--- src/rtl/demux_route_ctrl.sv ---
`default_nettype none
// +----------------------------------------------------------------------------+
// | demux_route_ctrl                                                           |
// | Burst sequencer driving the 2-bit steering token (valid, right) of a demux.|
// | Optional per-side accept counters: define DEMUX_ROUTE_CTRL_STATS_EN.       |
// | Revision: 1.0                                                              |
// +----------------------------------------------------------------------------+
module demux_route_ctrl #(
   parameter int CW        = 8,
   parameter int SW        = 16,
   parameter int DEF_LEFT  = 1,
   parameter int DEF_RIGHT = 1
) (
   input  logic          clk,
   input  logic          rst_n,
   input  logic          en,
   input  logic          cfg_load,
   input  logic [CW-1:0] left_burst_in,
   input  logic [CW-1:0] right_burst_in,
   output logic [1:0]    go_right,
   input  logic          go_right_back_stop,
   output logic          cfg_busy,
   output logic [SW-1:0] left_count,
   output logic [SW-1:0] right_count
);

   localparam logic [1:0]    c_idle  = 2'd0;
   localparam logic [1:0]    c_left  = 2'd1;
   localparam logic [1:0]    c_right = 2'd2;
   localparam logic [CW-1:0] c_one   = {{(CW-1){1'b0}}, 1'b1};

   logic [1:0]    r_state;
   logic [CW-1:0] r_rem;
   logic [CW-1:0] r_lb;
   logic [CW-1:0] r_rb;
   logic [CW-1:0] r_pend_l;
   logic [CW-1:0] r_pend_r;
   logic          r_pend;

   logic [1:0]    w_state_nxt;
   logic [CW-1:0] w_rem_nxt;
   logic [CW-1:0] w_lb_nxt;
   logic [CW-1:0] w_rb_nxt;
   logic [CW-1:0] w_pend_l_nxt;
   logic [CW-1:0] w_pend_r_nxt;
   logic          w_pend_nxt;

   logic          w_valid;
   logic          w_accept;
   logic          w_boundary;
   logic          w_cfg_now;
   logic [CW-1:0] w_cfg_l;
   logic [CW-1:0] w_cfg_r;

   function automatic logic [1:0] start_state(input logic [CW-1:0] l, input logic [CW-1:0] r);
      if (l != '0)
         return c_left;
      else if (r != '0)
         return c_right;
      else
         return c_idle;
   endfunction

   // With both lengths zero this yields r == 0, matching the idle remainder.
   function automatic logic [CW-1:0] start_rem(input logic [CW-1:0] l, input logic [CW-1:0] r);
      return (l != '0) ? l : r;
   endfunction

   assign w_valid    = (r_state != c_idle);
   assign w_accept   = w_valid && !go_right_back_stop;
   assign w_boundary = !w_valid || w_accept;
   assign w_cfg_now  = r_pend || cfg_load;
   assign w_cfg_l    = cfg_load ? left_burst_in  : r_pend_l;
   assign w_cfg_r    = cfg_load ? right_burst_in : r_pend_r;

   always_comb begin
      w_state_nxt  = r_state;
      w_rem_nxt    = r_rem;
      w_lb_nxt     = r_lb;
      w_rb_nxt     = r_rb;
      w_pend_l_nxt = r_pend_l;
      w_pend_r_nxt = r_pend_r;
      w_pend_nxt   = r_pend;

      if (cfg_load) begin
         w_pend_l_nxt = left_burst_in;
         w_pend_r_nxt = right_burst_in;
         w_pend_nxt   = 1'b1;
      end

      // Nothing moves while a valid token is stalled; only pending config is captured.
      if (w_boundary) begin
         if (w_cfg_now) begin
            w_lb_nxt   = w_cfg_l;
            w_rb_nxt   = w_cfg_r;
            w_pend_nxt = 1'b0;
            if (en) begin
               w_state_nxt = start_state(w_cfg_l, w_cfg_r);
               w_rem_nxt   = start_rem(w_cfg_l, w_cfg_r);
            end else begin
               w_state_nxt = c_idle;
               w_rem_nxt   = '0;
            end
         end else if (!en) begin
            w_state_nxt = c_idle;
            w_rem_nxt   = '0;
         end else if (r_state == c_idle) begin
            w_state_nxt = start_state(r_lb, r_rb);
            w_rem_nxt   = start_rem(r_lb, r_rb);
         end else if (r_rem > c_one) begin
            w_rem_nxt = r_rem - c_one;
         end else if (r_state == c_left) begin
            if (r_rb != '0) begin
               w_state_nxt = c_right;
               w_rem_nxt   = r_rb;
            end else begin
               w_state_nxt = c_left;
               w_rem_nxt   = r_lb;
            end
         end else begin
            if (r_lb != '0) begin
               w_state_nxt = c_left;
               w_rem_nxt   = r_lb;
            end else begin
               w_state_nxt = c_right;
               w_rem_nxt   = r_rb;
            end
         end
      end
   end

   always_ff @(posedge clk or negedge rst_n) begin
      if (!rst_n) begin
         r_state  <= c_idle;
         r_rem    <= '0;
         r_lb     <= CW'(DEF_LEFT);
         r_rb     <= CW'(DEF_RIGHT);
         r_pend_l <= '0;
         r_pend_r <= '0;
         r_pend   <= 1'b0;
      end else begin
         r_state  <= w_state_nxt;
         r_rem    <= w_rem_nxt;
         r_lb     <= w_lb_nxt;
         r_rb     <= w_rb_nxt;
         r_pend_l <= w_pend_l_nxt;
         r_pend_r <= w_pend_r_nxt;
         r_pend   <= w_pend_nxt;
      end
   end

   assign go_right = {(r_state != c_idle), (r_state == c_right)};
   assign cfg_busy = r_pend;

`ifdef DEMUX_ROUTE_CTRL_STATS_EN
   localparam logic [SW-1:0] c_cnt_one = {{(SW-1){1'b0}}, 1'b1};

   logic [SW-1:0] r_left_count;
   logic [SW-1:0] r_right_count;

   always_ff @(posedge clk or negedge rst_n) begin
      if (!rst_n) begin
         r_left_count  <= '0;
         r_right_count <= '0;
      end else if (w_accept) begin
         if (r_state == c_left)
            r_left_count <= r_left_count + c_cnt_one;
         else
            r_right_count <= r_right_count + c_cnt_one;
      end
   end

   assign left_count  = r_left_count;
   assign right_count = r_right_count;
`else
   assign left_count  = '0;
   assign right_count = '0;
`endif

endmodule
`default_nettype wire
--- config.mk ---
export PLATFORM = asap7
export DESIGN_NAME = demux_route_ctrl
export DESIGN_NICKNAME = d
export VERILOG_FILES = /design/src/rtl/demux_route_ctrl.sv
export SDC_FILE = /design/constraint.sdc
export NUM_CORES = 1
export LEC_CHECK = 0
export ABC_AREA = 0
export BUFFER_PORTS_ARGS = -buffer_cell BUFx2_ASAP7_75t_R
export CAP_MARGIN = 20
export CORE_ASPECT_RATIO = 1.5
export CORE_UTILIZATION = 51
export CORNER = BC
export CTS_CLUSTER_SIZE = 30
export DETAILED_ROUTE_END_ITERATION = 6
export PLACE_DENSITY_LB_ADDON = 0.1
export SLEW_MARGIN = 10
export SYNTH_ARGS = -nofsm -noshare
export SYNTH_HDL_FRONTEND = slang
export SYNTH_SLANG_ARGS = --single-unit
export TNS_END_PERCENT = 5
--- constraint.sdc ---
# times in ps, capacitances in fF
create_clock -name clk -period 210 [get_ports clk]
set_input_delay 52.5 -clock clk [delete_from_list [all_inputs] [get_ports clk]]
set_output_delay 52.5 -clock clk [all_outputs]
set_load 0.5 [all_outputs]
==> out/summary.txt, run 1 <==
Outcome = completed
Worst min-delay path class = input pin to async pin
Clock Latency Late Sink = 43 ps
Initial core utilization = 0.5201
Final Total Pwr = 1.550 mW
Synth cell types = 36
Die height = 12.89 µm
Synthesis-to-finish area growth = 18.76%
Clk sinks = 43
R2r endpoint = r_rem[0]$_DFFE_PN0P_
Power per Cell Area = 32340 mW/mm²
Die ar. = 119.4 µm²
CP arrival = 152 ps
Top_reg_cell synth = DFFASRHQNx1
IO Pins = 56
Yosys Warn Count = 1
Syn Inst Count = 303
CTS Root Cell = BUFx4
M4 wire length = 60 µm
Sequential area share after synthesis = 0.4040
Total CTS buffers = 5
DPL Wire Length = 725.1 µm
Routed WL = 884 µm
Routed len/inst = 1.869 µm
Share of layout cells above drive strength 1 = 0.3486
CTS tree = built
Antenna cell count = 0
Startpoint types = flop
Max VDD drop = 0.007398 V
Final nets = 413
Final Max Slew Viols = 0
Hold buffer count at CTS = 0
Cells after DPL = 464
Asr flop ratio synth = 1.000
Drt initial violations = 68
FF-to-FF path depth = 8
Mapped cell area = 40.34 µm²
Final Cycle Share = 0.9752
Layout Utilization = 0.6177
Setup violations, final = 0
Worst setup path startpoint = r_state[1]$_DFFE_PN0P_
Syn Area/Cell = 0.1331 µm²
Leakage = 22.99 nW
M2 Wirelength = 286 µm
CP Max Fanout = 7
Via count = 2965
Setup_tns = 0 ps
Clock Tree Buf Depth = 2
Crit Reg-Reg Startpoint = r_state[1]$_DFFE_PN0P_
Routed vias/inst = 6.268
End of the critical path = go_right[0]
RSZ-0062 raised after global routing = false
CP Capture Type = primary output
Max cap viols = 0
Largest net degree at the start of global routing = 30
Critical Path RT = 158 ps
Setup CP Type = flop to primary output
Endpoints failing hold = 0
I/O Buffers = 23
CTS HTree Levels = 2
Clock skew = 2.882 ps
R2R Setup Slk = 6 ps
Post-route minimum period = 204.8 ps
Clock transition at the registers of the reported paths = 18 ps
Max-slew headroom = 0.7039
Final Instance Count excl. Fillers = 473
# DRC = 0
Achievable Freq = 4883 MHz
Global-route wire length before repair = 1390 µm
Die width = 9.261 µm
Vias in the first global route = 2819
Seq cells post-synth = 43
Cell Rows = 40
GP Congestion = 0.5403
ANT nets after route = 0
TritonRoute pass-1 iters = 2
Worst slew pin tran = 94.77 ps
Most frequent cells in the layout = 43 x DFFASRHQNx1, 43 x TIEHIx1, 38 x BUFx3
Core Region = 77.57 µm²
Gr usage total = 0.09311
M3 WL post-DR = 502 µm
Total gr overflow = 0
cell usage after synthesis, types with 2 or more instances:
cell,count,area (µm²)
AOI22x1,2,0.2916
AND4x2,3,0.3499
AND4x1,8,0.8165
AOI21x1,3,0.3499
BUFx3,3,0.2624
OA211x2,8,0.9331
OA21x2,31,3.164
AO221x1,8,1.166
DFFASRHQNx1,43,16.30
AND3x1,10,0.8748
OR4x1,4,0.4082
INVx3,2,0.1458
AO21x1,25,2.187
AND5x1,2,0.2333
INVx1,18,0.7873
BUFx6f,2,0.2916
BUFx2,49,3.572
NAND2x1,33,2.887
NOR2x1,12,1.050
OR3x1,5,0.4374
XNOR2x2,2,0.3208
AO222x2,2,0.3499
OAI21x1,7,0.8165
AND2x2,9,0.7873
power breakdown:
group	switching (mW)	total, mW	internal [mW]
clock network	0.101	0.202	0.101
logic	0.413	0.850	0.437
registers	0.0727	0.497	0.424
through the flow:
step	hold slack (ps)	cell area [µm²]	setup slack (ps)
6_report	22.17	47.91	5.209
5_1_grt	23.99	47.91	1.447
4_1_cts	22.96	47.91	5.556
3_5_place_dp	47.68	46.92	1.701
3_3_place_gp	46.98	46.92	4.070
2_1_floorplan	26.71	43.54	5.445
flip-flops by register name (all words and copies together), names as in the netlist:
register,count
cfg_busy,1
r_lb,8
r_pend_l,8
r_pend_r,8
r_rb,8
r_rem,8
r_state,2
worst min-delay path by stage:
stage	from	endpoint	cells after the start
global route	rst_n	r_rem[0]$_DFFE_PN0P_	1
floorplan	rst_n	r_lb[0]$_DFFE_PN1P_	0
CTS	rst_n	r_rem[0]$_DFFE_PN0P_	1
global placement	r_pend_r[6]$_DFF_PN0_	r_pend_r[6]$_DFF_PN0_	2
finish	rst_n	r_rem[0]$_DFFE_PN0P_	1
detailed placement	r_pend_r[0]$_DFF_PN0_	r_pend_r[0]$_DFF_PN0_	2
cells by family after synthesis:
group,synth area share
xor gates and xnor gates,0.01193
and+or+nand+nor,0.2042
AOI/OAI and AO/OA,0.2465
DFF,0.4040
other,0.002168
buffers and inverters,0.1312
what timing repair did:
item / 4_1_cts / 5_1_grt
endpoints found under the setup margin: 1 / 0
setup buffers: 1 / 0
gates resized for setup: 1 / 0
worst max-delay path: stages, from the launching register on:
cell and delay, ps:
DFFASRHQNx1 45, BUFx3 22, INVx2 12, AND2x2 17
BUFx2 13
metal layers:
layer  GRT usage  vias up  part of all wire
M1             -     1114                 -
M2        0.1718     1665              0.32
M3        0.2216      144              0.57
M4       0.02676       42             0.068
M5       0.02900        0             0.040
M6             0        0                 0
M7             0        -                 0
area by class of cell:
type	count	area, µm²
fillers	470	29.66
clock buffers	8	0.8894
well taps	80	2.333
multi-input cells	182	18.66
tie cells	75	3.281
inverters	21	1.006
flip-flops and latches	43	16.30
repair buffers	64	5.438
Power figures use the tool's default switching activity.
==> run 2, diff against run 1 <==
--- a/config.mk
+++ b/config.mk
@@ -9,10 +9,11 @@
 export BUFFER_PORTS_ARGS = -buffer_cell BUFx2_ASAP7_75t_R
 export CAP_MARGIN = 20
 export CORE_ASPECT_RATIO = 1.5
-export CORE_UTILIZATION = 51
+export CORE_UTILIZATION = 30
 export CORNER = BC
 export CTS_CLUSTER_SIZE = 30
 export DETAILED_ROUTE_END_ITERATION = 6
+export MAX_ROUTING_LAYER = M5
 export PLACE_DENSITY_LB_ADDON = 0.1
 export SLEW_MARGIN = 10
 export SYNTH_ARGS = -nofsm -noshare
==> out/summary.txt, run 2 (synthesis gave the netlist of run 1 again) <==
Core Region = 131.9 µm² (+70%)
Power per Cell Area = 32190 mW/mm² (-0.49%)
Switching share of total power = 0.3823 (+0.003849)
Worst setup margin = 5.173 ps (-0.03655 ps)
Critical Path RT = 158 ps (about the same)
Die ar. = 185.8 µm² (+56%)
Setup CP Type = flop to primary output
Share of layout cells above drive strength 1 = 0.3634 (+0.01481)
Reg power frac = 0.312 (-0.009)
Worst min-delay path class = input pin to async pin
Clock Latency Late Sink = 43 ps (about the same)
Antenna cell count = 0 (unchanged)
Comb power frac = 0.557 (+0.009)
Internal power = 0.9774 mW (+1.5%)
CTS tree = built
CP arrival = 152 ps (about the same)
Clock Tree Buf Depth = 2 (unchanged)
Most frequent cells in the layout = 45 x BUFx3, 43 x DFFASRHQNx1, 43 x TIEHIx1
WP buf/inv = 2 (-1)
Final nets = 419 (+1.5%)
Crit Reg-Reg Startpoint = r_lb[7]$_DFFE_PN0P_
Gr usage total = 0.08911 (-0.003999)
FF-to-FF path depth = 7 (-1)
Hold buffer count at CTS = 0 (unchanged)
Final Cycle Share = 0.9754 (about the same)
CTS HTree Levels = 2 (unchanged)
TritonRoute pass-1 iters = 3 (+1)
Design Area, Final = 49.16 µm² (+2.6%)
GP Congestion = 0.6082 (+13%)
Post-route minimum period = 204.8 ps (+0.03655 ps)
Vias in the first global route = 2826 (+0.25%)
Global-route wire length before repair = 1549 µm (+11%)
Startpoint types = flop
Crit path max-delay family = flip-flops
Hold slack = 13.24 ps (-8.926 ps)
R2R Setup Slk = 8 ps (+2 ps)
Routed len/inst = 2.072 µm (+11%)
Cells after DPL = 494 (+6.5%)
Achievable Freq = 4882 MHz (about the same)
CP Max Fanout = 5 (-2)
CP Capture Type = primary output
Die height = 16.20 µm (+26%)
Final Max Slew Viols = 0 (unchanged)
Max stage delay on crit path = 55 ps (+10 ps)
Sw Pwr = 0.6050 mW (+3.2%)
Clk sinks = 43 (unchanged)
Outcome = completed
I/O Buffers = 23 (unchanged)
Max-slew headroom = 0.7594 (+0.05552)
IO Pins = 56 (unchanged)
Setup violations, final = 0 (unchanged)
Max VDD drop = 0.006728 V (-9.1%)
Via count = 2882 (-2.8%)
Final Instance Count excl. Fillers = 503 (+6.3%)
Initial core utilization = 0.3058 (-0.2143)
R2r endpoint = r_rem[2]$_DFFE_PN0P_
Endpoints failing hold = 0 (unchanged)
Clock skew = 3.398 ps (+0.5151 ps)
Synthesis-to-finish area growth = 21.86%
# DRC = 0 (unchanged)
Routed vias/inst = 5.730 (-8.6%)
Clock transition at the registers of the reported paths = 21 ps (+3 ps)
Die width = 11.47 µm (+24%)
Area after DPL = 48.08 µm² (+2.5%)
Worst slew pin tran = 77.00 ps (-17.77 ps)
Slowest CP cell = DFFASRHQNx1
DP Worst Slack = 0.06883 ps (-1.633 ps)
DPL Wire Length = 866.6 µm (+20%)
Clock share of power = 0.131 (about the same)
Cell Rows = 52 (+30%)
Drt initial violations = 72 (+5.9%)
Leakage = 23.46 nW (+2.1%)
CP Cell Sequence = AND2x4, INVx2, BUFx2
Total CTS buffers = 5 (unchanged)
Routed WL = 1042 µm (+18%)
Largest net degree at the start of global routing = 30 (unchanged)
CTS Root Cell = BUFx4
Layout Utilization = 0.3727 (-0.2450)
Most common cell after layout, fill and taps aside = BUFx3
RSZ-0062 raised after global routing = true
Total gr overflow = 0 (unchanged)
ANT nets after route = 0 (unchanged)
Max cap viols = 0 (unchanged)
[run 2: final cells by class]
cell class | count | area (µm²)
clock buffer | 7 | 0.8165
clock inverter | 1 | 0.08748
fill | 692 | 82.76
inverter | 21 | 1.006
multi-input combinational | 182 | 18.74
sequential | 43 | 16.30
tap | 104 | 3.033
tie | 75 | 3.281
timing repair buffer | 70 | 5.905
[run 2: metal layers]
layer,track usage,vias to the layer above,routed length (µm)
M1,-,1126,-
M6,-,0,0
M4,0.01275,26,38
M3,0.1643,109,598
M2,0.1285,1621,373
M7,-,-,0
M5,0.02176,0,31
[run 2: worst register-to-register path, stage delays in order, from the launching register on]
cell	delay, ps
DFFASRHQNx1	51
AND4x1	32
BUFx3	18
AO22x1	25
NAND2x1	15
AO21x1	21
OAI21x1	6
AO221x1	21
[run 2: power by group through the flow]
stage               Sequential [mW]  Combinational, mW  Clock [mW]
global placement              0.504              0.872           0
CTS                           0.495              0.873       0.211
global route                  0.500              0.917       0.220
finish                        0.493              0.881       0.208
detailed placement            0.504              0.868           0
floorplan                     0.529              0.634           0
[run 2: how the worst max path moves through the flow]
stage,start,to,cells past startpoint
CTS,r_state[1]$_DFFE_PN0P_,go_right[0],4
detailed placement,cfg_load,r_rem[1]$_DFFE_PN0P_,7
global route,r_state[0]$_DFFE_PN0P_,go_right[1],3
global placement,cfg_load,r_rem[1]$_DFFE_PN0P_,7
finish,r_state[0]$_DFFE_PN0P_,go_right[1],3
floorplan,r_rem[1]$_DFFE_PN0P_,r_rem[1]$_DFFE_PN0P_,7
[run 2: timing repair]
action	4_1_cts	5_1_grt
pin swaps	0	0
setup buffers	0	1
setup endpoints to repair	1	8
hold endpoints to repair	0	0
gates resized for setup	1	2
[run 2: metrics by stage]
step / setup TNS (ps) / power [mW]
2_1_floorplan: 0 / 1.164
3_3_place_gp: 0 / 1.376
3_5_place_dp: 0 / 1.372
4_1_cts: 0 / 1.579
5_1_grt: -0.7320 / 1.637
6_report: 0 / 1.582
==> run 3, diff against run 2 <==
--- a/config.mk
+++ b/config.mk
@@ -5,7 +5,7 @@
 export SDC_FILE = /design/constraint.sdc
 export NUM_CORES = 1
 export LEC_CHECK = 0
-export ABC_AREA = 0
+export ABC_AREA = 1
 export BUFFER_PORTS_ARGS = -buffer_cell BUFx2_ASAP7_75t_R
 export CAP_MARGIN = 20
 export CORE_ASPECT_RATIO = 1.5
==> out/summary.txt, run 3 <==
Outcome = completed
Top_reg_cell synth = DFFASRHQNx1
CTS Root Cell = BUFx4
Leakage = 24.99 nW (+6.5%)
Routed len/inst = 1.851 µm (-11%)
Max-slew headroom = 0.6666 (-0.09280)
Seq cells post-synth = 43 (unchanged)
Achievable Freq = 4927 MHz (+0.93%)
Number of fill cells = 809 (+17%)
# DRC = 0 (unchanged)
Setup_tns = 0 ps (unchanged)
Multi-input gate area = 23.88 µm² (+27%)
Routed vias/inst = 5.361 (-6.4%)
Final Total Pwr = 1.722 mW (+8.8%)
Clock transition at the registers of the reported paths = 23 ps (+2 ps)
ANT nets after route = 0 (unchanged)
Final Instance Count excl. Fillers = 571 (+14%)
Syn Inst Count = 367 (+21%)
Clock skew = 3.847 ps (+0.4493 ps)
Clock share of power = 0.109 (-0.022)
M2 Wirelength = 378 µm (+1.3%)
Critical Path RT = 158 ps (about the same)
Synth cell types = 26 (-28%)
Cell Rows = 55 (+5.8%)
Drt initial violations = 37 (-49%)
Worst slew pin tran = 106.7 ps (+29.70 ps)
Total gr overflow = 0 (unchanged)
DPL Wire Length = 892.3 µm (+3.0%)
Storage cell area = 16.30 µm² (unchanged)
Mapped cell area = 45.97 µm² (+14%)
CTS tree = built
Power per Cell Area = 31710 mW/mm² (-1.5%)
Max cap viols = 0 (unchanged)
Clock Latency Late Sink = 45 ps (+2 ps)
Vias in the first global route = 3065 (+8.5%)
Asr flop ratio synth = 1.000 (unchanged)
Die height = 17.16 µm (+5.9%)
Initial core utilization = 0.3082 (+0.002400)
Global-route wire length before repair = 1637 µm (+5.7%)
Routed WL = 1057 µm (+1.4%)
GP Congestion = 0.5960 (-2.0%)
Syn Area/Cell = 0.1253 µm² (-5.9%)
Endpoints failing hold = 0 (unchanged)
Antenna cell count = 0 (unchanged)
Post-synth top area cell = DFFASRHQNx1
CP Capture Type = primary output
Gr usage total = 0.08194 (-0.007168)
CTS HTree Levels = 2 (unchanged)
Max VDD drop = 0.006457 V (-4.0%)
CP arrival = 150 ps (-2 ps)
Cells after DPL = 561 (+14%)
Comb power frac = 0.584 (+0.027)
IO Pins = 56 (unchanged)
Most frequent cells in the layout = 54 x NOR2x1, 44 x NAND2x1, 43 x DFFASRHQNx1, 43 x TIEHIx1, 39 x BUFx3
Switching share of total power = 0.4751 (+0.09279)
Clk sinks = 43 (unchanged)
Sw Pwr = 0.8181 mW (+35%)
Final Cycle Share = 0.9664 (-0.008945)
Layout Utilization = 0.3640 (-0.008652)
Setup violations, final = 0 (unchanged)
Startpoint types = flop
Yosys Warn Count = 1 (unchanged)
Sequential area share after synthesis = 0.3546 (-0.04946)
Synth top area share = 0.3546 (-0.04946)
Final Max Slew Viols = 0 (unchanged)
Die width = 12.11 µm (+5.6%)
I/O Buffers = 23 (unchanged)
Top post-synthesis cells by area = DFFASRHQNx1 35%, NOR2x1 10%, OAI21x1 8.6%
Largest net degree at the start of global routing = 29 (-3.3%)
TritonRoute pass-1 iters = 3 (unchanged)
Core Region = 149.2 µm² (+13%)
Clock Tree Buf Depth = 2 (unchanged)
Total CTS buffers = 5 (unchanged)
M3 WL post-DR = 615 µm (+2.8%)
Count leader, synth = NOR2x1
Worst min-delay path class = input pin to async pin
Reg power frac = 0.308 (-0.004)
Final nets = 481 (+15%)
Commonest cells in the netlist = 54 x NOR2x1, 44 x NAND2x1, 43 x DFFASRHQNx1, 42 x BUFx2, 34 x OAI21x1
Most common cell after layout, fill and taps aside = NOR2x1
Post-route minimum period = 202.9 ps (-1.878 ps)
Die ar. = 207.8 µm² (+12%)
CP Max Fanout = 4 (-1)
Setup CP Type = flop to primary output
RSZ-0062 raised after global routing = false
Share of layout cells above drive strength 1 = 0.2430 (-0.1205)
M4 wire length = 36 µm (-5.3%)
Via count = 3061 (+6.2%)
Internal power = 0.9038 mW (-7.5%)
Synthesis-to-finish area growth = 18.11%
## run 3: cell types whose count changed in the layout (fill, tap and decap cells not counted), moves of 6 or more
| cell | delta |
|---|---|
| AND4x1 | -6 |
| AO221x1 | -8 |
| AOI21x1 | +29 |
| BUFx3 | -6 |
| INVx1 | +11 |
| NAND2x1 | +12 |
| NOR2x1 | +42 |
| OA211x2 | -8 |
| OA21x2 | -14 |
| OAI21x1 | +27 |
## run 3: critical path: stages, from the launching register on
cell and delay, ps:
DFFASRHQNx1 52, BUFx3 20, INVx2 9, NOR2x1 10, BUFx2 15
## run 3: final timing paths
path / end / depth (start not counted) / slack (ps) / from
min reg2reg: r_pend_r[6]$_DFF_PN0_ / 2 / 52 / r_pend_r[6]$_DFF_PN0_
max reg2reg: r_state[0]$_DFFE_PN0P_ / 7 / 12 / r_rem[3]$_DFFE_PN0P_
max: go_right[0] / 4 / 7 / r_state[0]$_DFFE_PN0P_
min: r_rb[4]$_DFFE_PN0P_ / 1 / 23 / rst_n
max in group asynchronous: r_lb[1]$_DFFE_PN0P_ / 2 / 136 / rst_n
min in group clk: r_pend_r[6]$_DFF_PN0_ / 4 / 35 / right_burst_in[6]
## run 3: power by group through the flow
stage	clock, mW	sequential [mW]	combinational (mW)
after global placement	0	0.543	0.995
final	0.187	0.530	1.01
after detailed placement	0	0.543	0.996
after floorplan	0	0.525	0.840
after CTS	0.193	0.533	1.01
after global routing	0.200	0.539	1.06
## run 3: layer usage
metal | part of all wire | track usage
M5 | 0.026 | 0.01678
M2 | 0.36 | 0.1228
M7 | 0 | -
M3 | 0.58 | 0.1500
M4 | 0.034 | 0.01104
M6 | 0 | -
## run 3: metrics by stage
stage / setup WS [ps] / hold WS (ps) / cell area [µm²]
2_1_floorplan: 14.37 / 26.71 / 49.16
4_1_cts: 5.371 / 24.83 / 54.30
3_5_place_dp: 1.670 / 45.33 / 53.32
5_1_grt: 0.8604 / 24.11 / 54.30
6_report: 7.051 / 22.78 / 54.30
3_3_place_gp: 1.597 / 45.93 / 53.32
## run 3: layout make-up
type	count	share of cell area
multi-input combinational	239	0.4398
sequential	43	0.3002
timing repair buffer	64	0.09909
tie	75	0.06042
tap	110	0.05908
inverter	32	0.02685
clock buffer	5	0.009398
clock inverter	3	0.005102
## run 3: logic make-up (layout without fill, tap and decap cells)
logic type / after synthesis / after routing / synth area share
simple gates: 127 / 127 / 0.2528
compound gates: 109 / 109 / 0.2563
buf+inv: 83 / 104 / 0.1240
flops: 43 / 43 / 0.3546
xor+xnor: 3 / 3 / 0.01047
other cells: 2 / 75 / 0.001903
## run 3: repair_timing
item	in CTS	in global routing
setup endpoints to repair	1	0
hold buffers	0	0
setup buffers	2	0
gates resized for setup	1	0
